### src/rtl/edge_lister_pkg.sv
// Shared defaults and FSM state encodings for the edge lister and the
// later edge-removal stage that reuses the lower-triangle index counter.
package edge_lister_pkg;

  localparam int MAX_NODES_DEF  = 16;
  localparam int NODE_WIDTH_DEF = 4;
  localparam int WGT_WIDTH_DEF  = 4;
  localparam int CNT_WIDTH_DEF  = 2 * NODE_WIDTH_DEF;

  typedef enum logic [1:0] {
    ST_IDLE = 2'd0,
    ST_SCAN = 2'd1,
    ST_EMIT = 2'd2,
    ST_FIN  = 2'd3
  } state_t;

endpackage

### src/rtl/edge_lister_if.sv
// Valid/ready edge stream carrying (src, dst, weight) from the lister to the
// betweenness/edge-removal stages.
interface edge_lister_if #(
  parameter int NODE_WIDTH = edge_lister_pkg::NODE_WIDTH_DEF,
  parameter int WGT_WIDTH  = edge_lister_pkg::WGT_WIDTH_DEF
);

  logic                  edge_valid;
  logic                  edge_ready;
  logic [NODE_WIDTH-1:0] edge_src;
  logic [NODE_WIDTH-1:0] edge_dst;
  logic [WGT_WIDTH-1:0]  edge_wgt;

  modport master (
    output edge_valid,
    output edge_src,
    output edge_dst,
    output edge_wgt,
    input  edge_ready
  );

  modport slave (
    input  edge_valid,
    input  edge_src,
    input  edge_dst,
    input  edge_wgt,
    output edge_ready
  );

endinterface

### src/rtl/edge_lister_scan_idx.sv
// edge_scan_idx: walks (i,j) over the strictly-lower triangle, j<i<num_nodes,
// and flags the final cell so the caller can finish without an extra cycle.
module edge_scan_idx
  import edge_lister_pkg::*;
#(
  parameter int NODE_WIDTH = NODE_WIDTH_DEF
) (
  input  logic                  clk,
  input  logic                  rst,
  input  logic                  init,
  input  logic                  adv,
  input  logic [NODE_WIDTH:0]   num_nodes,
  output logic [NODE_WIDTH-1:0] row,
  output logic [NODE_WIDTH-1:0] col,
  output logic                  last
);

  localparam logic [NODE_WIDTH-1:0] ONE_N  = NODE_WIDTH'(1);
  localparam logic [NODE_WIDTH-1:0] ZERO_N = {NODE_WIDTH{1'b0}};
  localparam logic [NODE_WIDTH:0]   ONE_W  = (NODE_WIDTH + 1)'(1);

  logic [NODE_WIDTH-1:0] row_r;
  logic [NODE_WIDTH-1:0] col_r;
  logic                  row_end_s;

  assign row_end_s = (col_r + ONE_N) == row_r;
  assign last      = row_end_s && ({1'b0, row_r} == (num_nodes - ONE_W));
  assign row       = row_r;
  assign col       = col_r;

  // Index register: restart at (1,0), otherwise step j then i; wraps after the last cell.
  always_ff @(posedge clk or posedge rst) begin
    if (rst) begin
      row_r <= ONE_N;
      col_r <= ZERO_N;
    end else if (init) begin
      row_r <= ONE_N;
      col_r <= ZERO_N;
    end else if (adv) begin
      if (row_end_s) begin
        col_r <= ZERO_N;
        row_r <= last ? ONE_N : (row_r + ONE_N);
      end else begin
        col_r <= col_r + ONE_N;
      end
    end
  end

endmodule

### src/rtl/edge_lister.sv
// edge_lister: snapshots an adjacency matrix on start and streams every
// lower-triangle edge. Define EDGE_LISTER_SYMCHECK_EN to add the sticky asym_err check.
module edge_lister
  import edge_lister_pkg::*;
#(
  parameter int MAX_NODES  = MAX_NODES_DEF,
  parameter int NODE_WIDTH = $clog2(MAX_NODES),
  parameter int WGT_WIDTH  = WGT_WIDTH_DEF,
  parameter int CNT_WIDTH  = 2 * NODE_WIDTH
) (
  input  logic                           clk,
  input  logic                           rst,
  input  logic                           start,
  input  logic [0:MAX_NODES*MAX_NODES-1] graph_in,
  input  logic [NODE_WIDTH:0]            num_nodes,
  edge_lister_if.master                  edge_if,
  output logic                           busy,
  output logic                           done,
  output logic [CNT_WIDTH-1:0]           edge_count,
  output logic                           asym_err
);

  localparam logic [NODE_WIDTH:0]   MAX_NODES_V = (NODE_WIDTH + 1)'(MAX_NODES);
  localparam logic [NODE_WIDTH:0]   TWO_V       = (NODE_WIDTH + 1)'(2);
  localparam logic [CNT_WIDTH-1:0]  CNT_ONE     = CNT_WIDTH'(1);
  localparam logic [NODE_WIDTH-1:0] ZERO_N      = {NODE_WIDTH{1'b0}};

  state_t                         state_r;
  state_t                         next_state_s;
  logic [0:MAX_NODES*MAX_NODES-1] snap_r;
  logic [NODE_WIDTH:0]            nn_r;
  logic [NODE_WIDTH:0]            nn_clamp_s;
  logic [NODE_WIDTH-1:0]          row_s;
  logic [NODE_WIDTH-1:0]          col_s;
  logic                           last_s;
  logic                           cell_bit_s;
  logic                           accept_s;
  logic                           idx_init_s;
  logic                           idx_adv_s;
  logic                           load_edge_s;
  logic                           handshake_s;
  logic                           edge_valid_r;
  logic [NODE_WIDTH-1:0]          edge_src_r;
  logic [NODE_WIDTH-1:0]          edge_dst_r;
  logic                           busy_r;
  logic                           done_r;
  logic [CNT_WIDTH-1:0]           edge_count_r;

  assign nn_clamp_s = (num_nodes > MAX_NODES_V) ? MAX_NODES_V : num_nodes;
  // Power-of-two MAX_NODES makes i*MAX_NODES+j a plain concatenation.
  assign cell_bit_s = snap_r[{row_s, col_s}];

  edge_scan_idx #(
    .NODE_WIDTH (NODE_WIDTH)
  ) u_scan_idx (
    .clk       (clk),
    .rst       (rst),
    .init      (idx_init_s),
    .adv       (idx_adv_s),
    .num_nodes (nn_r),
    .row       (row_s),
    .col       (col_s),
    .last      (last_s)
  );

  // FSM state register.
  always_ff @(posedge clk or posedge rst) begin
    if (rst) begin
      state_r <= ST_IDLE;
    end else begin
      state_r <= next_state_s;
    end
  end

  // Next-state and per-cycle control strobes.
  always_comb begin
    next_state_s = state_r;
    accept_s     = 1'b0;
    idx_init_s   = 1'b0;
    idx_adv_s    = 1'b0;
    load_edge_s  = 1'b0;
    handshake_s  = 1'b0;
    case (state_r)
      ST_IDLE: begin
        if (start) begin
          accept_s   = 1'b1;
          idx_init_s = 1'b1;
          if (nn_clamp_s < TWO_V) begin
            next_state_s = ST_FIN;
          end else begin
            next_state_s = ST_SCAN;
          end
        end else begin
          next_state_s = ST_IDLE;
        end
      end
      ST_SCAN: begin
        if (cell_bit_s) begin
          load_edge_s  = 1'b1;
          next_state_s = ST_EMIT;
        end else begin
          idx_adv_s    = 1'b1;
          next_state_s = last_s ? ST_FIN : ST_SCAN;
        end
      end
      ST_EMIT: begin
        if (edge_if.edge_ready) begin
          handshake_s  = 1'b1;
          idx_adv_s    = 1'b1;
          next_state_s = last_s ? ST_FIN : ST_SCAN;
        end else begin
          next_state_s = ST_EMIT;
        end
      end
      ST_FIN: begin
        next_state_s = ST_IDLE;
      end
      default: begin
        next_state_s = ST_IDLE;
      end
    endcase
  end

  // Snapshot, edge output register, counters and status flags.
  always_ff @(posedge clk or posedge rst) begin
    if (rst) begin
      snap_r       <= {(MAX_NODES * MAX_NODES){1'b0}};
      nn_r         <= {(NODE_WIDTH + 1){1'b0}};
      edge_valid_r <= 1'b0;
      edge_src_r   <= ZERO_N;
      edge_dst_r   <= ZERO_N;
      busy_r       <= 1'b0;
      done_r       <= 1'b0;
      edge_count_r <= {CNT_WIDTH{1'b0}};
    end else begin
      if (accept_s) begin
        snap_r <= graph_in;
        nn_r   <= nn_clamp_s;
      end
      if (load_edge_s) begin
        edge_valid_r <= 1'b1;
        edge_src_r   <= row_s;
        edge_dst_r   <= col_s;
      end else if (handshake_s) begin
        edge_valid_r <= 1'b0;
      end
      if (accept_s) begin
        edge_count_r <= {CNT_WIDTH{1'b0}};
      end else if (handshake_s) begin
        edge_count_r <= edge_count_r + CNT_ONE;
      end
      busy_r <= (next_state_s == ST_SCAN) || (next_state_s == ST_EMIT);
      done_r <= (next_state_s == ST_FIN);
    end
  end

`ifdef EDGE_LISTER_SYMCHECK_EN
  logic mirror_bit_s;
  logic asym_err_r;

  assign mirror_bit_s = snap_r[{col_s, row_s}];

  // Sticky mismatch between (i,j) and (j,i); cleared only by an accepted start.
  always_ff @(posedge clk or posedge rst) begin
    if (rst) begin
      asym_err_r <= 1'b0;
    end else if (accept_s) begin
      asym_err_r <= 1'b0;
    end else if ((state_r == ST_SCAN) && (cell_bit_s != mirror_bit_s)) begin
      asym_err_r <= 1'b1;
    end
  end

  assign asym_err = asym_err_r;
`else
  assign asym_err = 1'b0;
`endif

  assign edge_if.edge_valid = edge_valid_r;
  assign edge_if.edge_src   = edge_src_r;
  assign edge_if.edge_dst   = edge_dst_r;
  assign edge_if.edge_wgt   = {WGT_WIDTH{1'b0}};
  assign busy               = busy_r;
  assign done               = done_r;
  assign edge_count         = edge_count_r;

endmodule

### src/flat_wrapper.sv
// flat-port wrapper written by rule: the top's interface ports become plain ports
module edge_lister_flat import edge_lister_pkg::*;
#(
  parameter int MAX_NODES  = MAX_NODES_DEF,
  parameter int NODE_WIDTH = $clog2(MAX_NODES),
  parameter int WGT_WIDTH  = WGT_WIDTH_DEF,
  parameter int CNT_WIDTH  = 2 * NODE_WIDTH
)
  (clk, rst, start, graph_in, num_nodes, busy, done, edge_count, asym_err, edge_if_edge_valid, edge_if_edge_src, edge_if_edge_dst, edge_if_edge_wgt, edge_if_edge_ready);
  edge_lister_if #(.NODE_WIDTH(NODE_WIDTH), .WGT_WIDTH(WGT_WIDTH)) edge_if_i ();
  input  logic clk;
  input  logic rst;
  input  logic start;
  input  logic [0:MAX_NODES*MAX_NODES-1] graph_in;
  input  logic [NODE_WIDTH:0] num_nodes;
  output logic busy;
  output logic done;
  output logic [CNT_WIDTH-1:0] edge_count;
  output logic asym_err;
  output wire logic [$bits(edge_if_i.edge_valid)-1:0] edge_if_edge_valid;
  output wire logic [$bits(edge_if_i.edge_src)-1:0] edge_if_edge_src;
  output wire logic [$bits(edge_if_i.edge_dst)-1:0] edge_if_edge_dst;
  output wire logic [$bits(edge_if_i.edge_wgt)-1:0] edge_if_edge_wgt;
  input wire logic [$bits(edge_if_i.edge_ready)-1:0] edge_if_edge_ready;
  assign edge_if_edge_valid = edge_if_i.edge_valid;
  assign edge_if_edge_src = edge_if_i.edge_src;
  assign edge_if_edge_dst = edge_if_i.edge_dst;
  assign edge_if_edge_wgt = edge_if_i.edge_wgt;
  assign edge_if_i.edge_ready = edge_if_edge_ready;
  edge_lister #(.MAX_NODES(MAX_NODES), .NODE_WIDTH(NODE_WIDTH), .WGT_WIDTH(WGT_WIDTH), .CNT_WIDTH(CNT_WIDTH)) u_core (.clk(clk), .rst(rst), .start(start), .graph_in(graph_in), .num_nodes(num_nodes), .edge_if(edge_if_i), .busy(busy), .done(done), .edge_count(edge_count), .asym_err(asym_err));
endmodule
### config.mk
export PLATFORM = asap7
export DESIGN_NAME = edge_lister_flat
export DESIGN_NICKNAME = d
export VERILOG_FILES = /design/src/rtl/edge_lister_pkg.sv /design/src/rtl/edge_lister_if.sv /design/src/rtl/edge_lister_scan_idx.sv /design/src/rtl/edge_lister.sv /design/src/flat_wrapper.sv
export SDC_FILE = /design/constraint.sdc
export NUM_CORES = 1
export LEC_CHECK = 0
export BUFFER_PORTS_ARGS = -buffer_cell BUFx2_ASAP7_75t_R
export CAP_MARGIN = 20
export CORE_ASPECT_RATIO = 2
export CORE_UTILIZATION = 45
export CORNER = BC
export DETAILED_ROUTE_END_ITERATION = 12
export GPL_ROUTABILITY_DRIVEN = 1
export HOLD_SLACK_MARGIN = 2.0
export PLACE_DENSITY_LB_ADDON = 0.2
export SETUP_SLACK_MARGIN = 15.0
export SYNTH_ARGS = -nofsm -noshare
export SYNTH_HDL_FRONTEND = slang
export SYNTH_SLANG_ARGS = --single-unit
### constraint.sdc
# times in ps, capacitances in fF
create_clock -name clk -period 970 [get_ports clk]
set_clock_uncertainty 5 [all_clocks]
set_input_delay 48.5 -clock clk [delete_from_list [all_inputs] [get_ports clk]]
set_output_delay 48.5 -clock clk [all_outputs]
set_load 2 [all_outputs]
## Word level (Yosys, flattened, before mapping)

Cells that the tools add are included.

| storage, ports and cells | value |
|---|---|
| input bits | 265 |
| memories | 0 |
| bits in read-only memories | 0 |
| bits in latches | 0 |
| word-level logic and storage cells | 64 |
| register bits after elaboration | 290 |
| bits in writable memories | 0 |

| cells by class | value |
|---|---|
| bitwise operators | 1 |
| $add $sub $neg | 4 |
| $mul | 0 |
| order comparisons | 3 |
| reduce and logical (&&, ||, !) cells | 8 |
| equal/unequal tests | 8 |
| multiplexer cells | 29 |
| div/mod/pow operators | 0 |
| shift operators | 0 |

Operators by type and width:

| kind | count |
|---|---|
| 4-bit two-way mux | 7 |
| 8-bit two-way mux | 2 |
| 1-bit two-way mux | 11 |
| 2-bit two-way mux | 5 |
| 9-bit >= comparator (second input constant) | 1 |
| 8-bit NOT with 9-bit output | 1 |
| 4-bit by 1-bit adder with 4-bit output (second input constant) | 2 |
| 8-bit by 1-bit adder with 8-bit output (second input constant) | 1 |
| 1-bit binary-select mux with 8-bit select | 1 |
| 2-bit equality test (second input constant) | 4 |
| 2-bit case mux with 4 select lines | 1 |
| 2-bit nonzero test | 4 |
| 4-bit by 5-bit equality test with 1-bit output | 1 |
| 5-bit greater-than comparator (second input constant) | 1 |
| 5-bit by 2-bit < comparator with 1-bit output (second input constant) | 1 |
| 5-bit two-way mux | 1 |
| 5-bit by 1-bit subtractor with 5-bit output (second input constant) | 1 |
| 2-bit by 1-bit equality test with 1-bit output (second input constant) | 2 |
| 4-bit equality test | 1 |
| 2-bit zero test | 1 |
| 1-bit case mux with 2 select lines | 1 |
| 2-bit AND reduction | 1 |
| 1-bit logical AND | 1 |
| 1-bit logical OR | 1 |

## Depth between registers and ports, before layout

| logic depth | value |
|---|---|
| depth in word-level cells | 8 |
| depth in mapped cells | 14 |

## Hierarchy

Synthesis repeated with hierarchy kept, for this count alone.

| second synthesis, totals | value |
|---|---|
| cell total of the unflattened synthesis | 1595 |
| area, all modules | 229.868 um2 |

Modules (own cells, without submodules):

| module | area an instance (um2) | cells an instance | instances |
|---|---|---|---|
| edge_lister | 218.540 | 1505 | 1 |
| edge_scan_idx | 11.329 | 90 | 1 |

## Worst setup path after synthesis

No wires, ideal clock.

| path | value |
|---|---|
| kind | register to register |
| start | register u_core.u_scan_idx.col_r[0] (netlist: u_core.u_scan_idx.col[0]) |
| end | register u_core.edge_dst_r[3] (netlist: u_core.edge_if.edge_dst[3]) |
| setup time | 14.7 ps |
| buffers on the path | 5 |
| arrival time | 280.8 ps |
| required time | 950.3 ps |
| clock period less this slack | 300.5 ps |
| setup slack | 669.5 ps |
| cell stages (with the launch flop) | 15 |
| path through | DFFASRHQNx1 > BUFx6f > BUFx12f > BUFx6f > AND2x2 > AO21x1 > AO22x1 > OA33x2 > AO21x1 > AO221x2 > AO21x1 > BUFx6f > BUFx12f > NAND2x1 > OA21x2 |

| between the ends | value |
|---|---|
| longest elaborated chain between the ends | 6 |

RTL lines:

| what | RTL line | source |
|---|---|---|
| start: declaration | edge_lister_scan_idx.sv:23 | `logic [NODE_WIDTH-1:0] col_r;` |
| start signal: assignment | edge_lister_scan_idx.sv:44 | `col_r <= col_r + ONE_N;` |
| 8-bit NOT with 9-bit output (not written as such) | edge_lister.sv:51 | `assign cell_bit_s = snap_r[{row_s, col_s}];` |
| 1-bit binary-select mux with 8-bit select | edge_lister.sv:51 |  |
| 1-bit two-way mux (not written as such) (2 in a row) | edge_lister.sv:51 |  |
| 1-bit two-way mux | edge_lister.sv:98 | `if (cell_bit_s) begin` |
| 1-bit two-way mux | edge_lister.sv:83 | `case (state_r)` |
| end signal: assignment | edge_lister.sv:143 | `edge_dst_r <= col_s;` |
| end: declaration | edge_lister.sv:44 | `logic [NODE_WIDTH-1:0] edge_dst_r;` |

Every way passes these cells. The select of a mux whose other input is x is not followed.
A chain may end at the register's enable or synchronous reset.

## Final worst setup path

| path | value |
|---|---|
| start | register u_core.state_r[1] |
| end | register u_core.snap_r[166] (netlist bit) |

| between the ends | value |
|---|---|
| longest elaborated chain between the ends | 2 |

RTL lines:

| what | RTL line | source |
|---|---|---|
| start: declaration | edge_lister.sv:28 | `state_t state_r;` |
| start signal: assignment | edge_lister.sv:71 | `state_r <= next_state_s;` |
| 2-bit zero test | edge_lister.sv:83 |  |
| 1-bit two-way mux | edge_lister.sv:83 |  |
| end signal: assignment | edge_lister.sv:127 | `snap_r <= {(MAX_NODES * MAX_NODES){1'b0}};` |
| end signal: assignment | edge_lister.sv:137 | `snap_r <= graph_in;` |
| end: declaration | edge_lister.sv:30 | `logic [0:MAX_NODES*MAX_NODES-1] snap_r;` |

Every way passes these cells.

==> impl_metrics.yaml <==
die:
  die_area_sq_um: 594
  rows: 116
  die_h_um: 33.5
  io_pins: 289
  die_width_um: 17.7
  core_area_sq_um: 490
  start_util_pct: 45.4
clock_network:
  path_clk_slew_ps: 16
  cts_sinks: 290
  cts-root-buf: "BUFx8"
  cts_resized: 0
  clock_latency_ps: 67
  cts_tree: "built"
  h-tree-depth: 1
  clockBufferDepth: 3
  cts_inserted_buffers: 15
global_route:
  overflow: 0
  grt_use_total_pct: 10.6
  grt_max_degree: 134
  first_global_vias: 15800
  grt_first_pass_wirelength_um: 8320
timing:
  slew_headroom_pct: -8.15
  max_freq_ghz: 2.13
  maxSlewViolCount: 55
  hold_violations: 0
  setup_tns_ps: 0
  worst_slew_pin_slew_ps: 346
  rsz0062_at_grt: "no"
  min_period_over_period_pct: 48.5
  final-setup-viol-count: 0
  min_period_ps: 470
detailed_routing:
  drt-total-wl_um: 5410
  dr.first_iter.drc_count: 483
  dr.pass1.iters: 4
  ant_nets: 0
  post_drt_via_cell_ratio: 6.58
  drc: 0
  routed-via-count: 17400
  routedWlPerCell_um: 2.04
setup_path:
  cp_max_fo: 115
  critPathKind: "register to register"
  critPathCaptureType: "register"
  crit_required_ps: 1013
  cp.arrival_ps: 513
  startpoint_type: "register"
outcome:
  violations: "slew limit"
  status: "finished with violations"
place:
  place_congestion: 0.551
  dp_hpwl_um: 3420
  placed_cells: 2205
  io_buffer_count: 283
power:
  switchingPower_mw: 0.890
  cellLeakagePower_nw: 150
  seqPwrFrac_pct: 38.2
  p_per_area_nw_per_um2: 8640
  p_clk_share_pct: 12.2
  p_int_mw: 1.63
  peakVddDrop_uv: 5420
  netSwitchingFraction_pct: 35.4
  pwr-share-comb_pct: 49.6
logic_synthesis:
  ys_seq_area_share_pct: 49.3
  netlist_area_sq_um: 223
  ys_types: 42
  ys_ff_latch: 290
  yosysWarnings: 1
  synthCells: 1502
  syn_area_per_cell_sq_um: 0.148
layout:
  instances_no_fill: 2652
  fin_nets: 2677
  drive_gt1_share_pct: 51.1
  areaGrowthSynthToFinish_pct: 30.7
  diodes: 0
job:
  cap_viol_max_count: 0
min_path:
  hold_class: "input pin to register"
through the flow:
step | area, sq um | hold slack, ps | power (mW) | worst slack, ps | utilization (%)
after CTS | 289 | 2.03 | 2.50 | 520 | 58.9
after floorplan | 236 | 40.8 | 2.07 | 168 | -
after detailed placement | 255 | 41.9 | 2.16 | 526 | 51.9
after global placement | 255 | 41.5 | 2.16 | 530 | 51.9
final | 291 | 4.56 | 2.52 | 500 | 59.4
after global routing | 291 | 2.01 | 2.60 | 498 | 59.4
layout make-up:
class                      instances  area (sq um)
tie                              295          12.9
tap                              232          6.77
clock buffer                      20          5.16
sequential                       290           110
fill                            2492           199
timing repair buffer             715          52.9
inverter                          72          3.28
multi-input combinational       1023           100
clock inverter                     5         0.423
logic make-up (layout without fill, tap and decap cells):
group,Yosys count,in the layout,synth area share [%]
simple gates,518,518,20.7
compound gates,499,499,23.6
xor+xnor,6,6,0.432
flops,290,290,49.3
other cells,2,295,0.0392
buf+inv,187,812,5.84
cells in the mapped netlist:
cell | instances | share of area, %
TIELOx1 | 1 | 0.020
AO32x1 | 1 | 0.052
NAND2x1 | 320 | 13
AO221x1 | 2 | 0.13
AO22x1 | 27 | 1.6
AO22x2 | 1 | 0.065
TIEHIx1 | 1 | 0.020
AO33x2 | 8 | 0.52
BUFx4f | 1 | 0.052
AND5x1 | 1 | 0.052
OA33x2 | 13 | 0.85
BUFx6f | 9 | 0.59
AO222x2 | 5 | 0.39
AND4x1 | 6 | 0.27
AO221x2 | 1 | 0.072
INVx1 | 69 | 1.4
AO31x2 | 1 | 0.10
INVx3 | 2 | 0.065
NOR2x1 | 4 | 0.16
XOR2x2 | 4 | 0.29
OA21x2 | 275 | 13
INVx4 | 1 | 0.039
OAI21x1 | 7 | 0.37
AND2x4 | 1 | 0.065
OR5x1 | 3 | 0.16
AND3x1 | 20 | 0.78
DFFASRHQNx1 | 290 | 49
OA211x2 | 43 | 2.3
AND2x2 | 92 | 3.6
OR3x1 | 16 | 0.63
XNOR2x2 | 2 | 0.14
OA31x2 | 1 | 0.098
BUFx3 | 8 | 0.31
NAND3x1 | 7 | 0.50
OR2x2 | 44 | 1.7
NOR2x2 | 1 | 0.065
BUFx2 | 94 | 3.1
BUFx12f | 3 | 0.35
OR4x1 | 3 | 0.14
OAI22x1 | 1 | 0.065
AOI21x1 | 4 | 0.21
AO21x1 | 109 | 4.3
final timing paths:
check | from | end | slack, ps | cells past startpoint
hold / removal | graph_in[225] | u_core.snap_r[225]$_DFFE_PP0P_ | 5 | 3
max in group asynchronous | rst | u_core.snap_r[13]$_DFFE_PP0P_ | 724 | 6
min in group asynchronous | rst | u_core.snap_r[122]$_DFFE_PP0P_ | 8 | 3
setup reg to reg | u_core.state_r[1]$_DFF_PP0_ | u_core.snap_r[166]$_DFFE_PP0P_ | 500 | 5
setup / recovery | u_core.state_r[1]$_DFF_PP0_ | u_core.snap_r[166]$_DFFE_PP0P_ | 500 | 5
hold reg to reg | u_core.edge_if.edge_valid$_DFFE_PP0P_ | u_core.edge_if.edge_valid$_DFFE_PP0P_ | 42 | 2
layout by cell type (no fill, tap or decap), types with 6 or more instances in the layout:
| master | instances |
|---|---|
| AO22x1 | 27 |
| AO33x2 | 8 |
| AND2x2 | 92 |
| OA211x2 | 43 |
| OR2x2 | 44 |
| OA33x2 | 13 |
| AO21x1 | 109 |
| INVx1 | 68 |
| BUFx2 | 706 |
| BUFx6f | 6 |
| TIEHIx1 | 290 |
| DFFASRHQNx1 | 290 |
| OAI21x1 | 7 |
| NAND3x1 | 6 |
| OA21x2 | 275 |
| AND4x1 | 6 |
| BUFx16f | 13 |
| OR3x1 | 16 |
| AND3x1 | 20 |
| NAND2x1 | 320 |
worst max-delay path, cell delays in order (launching register included):
cell         delay [ps]
DFFASRHQNx1          65
NAND3x2              50
BUFx6f               44
BUFx3                92
NAND2x1              26
OA21x2               19
power groups by stage:
| stage | clock (mW) | combinational (mW) | sequential [mW] |
|---|---|---|---|
| after floorplan | 0 | 1.12 | 0.945 |
| after detailed placement | 0 | 1.19 | 0.971 |
| after global routing | 0.323 | 1.30 | 0.972 |
| after global placement | 0 | 1.18 | 0.971 |
| after CTS | 0.312 | 1.23 | 0.961 |
| final | 0.308 | 1.25 | 0.960 |
sequential cells by signal, indices dropped and copies added (netlist names):
name,count
u_core.edge_if.edge_dst,4
u_core.edge_if.edge_valid,1
u_core.u_scan_idx.col,4
u_core.snap_r,256
u_core.nn_r,5
u_core.edge_count,8
u_core.edge_if.edge_src,4
u_core.done,1
u_core.state_r,2
u_core.busy,1
u_core.u_scan_idx.row,4
layer usage:
layer  vias up  GRT usage (%)  wire, um  share of wire, %
M1        6579              -         -                 -
M2        9627           28.0      2160                40
M3        1136           20.2      2520                46
M4          96           2.60       630                12
M5           0           1.70       105               1.9
M6           0              0         0                 0
M7           -              0         0                 0
repair_timing:
item / in CTS / in global routing
hold endpoints to repair: 265 / 32
setup buffers: 0 / 0
hold buffers: 389 / 32
(Power assumes the default switching activity.)
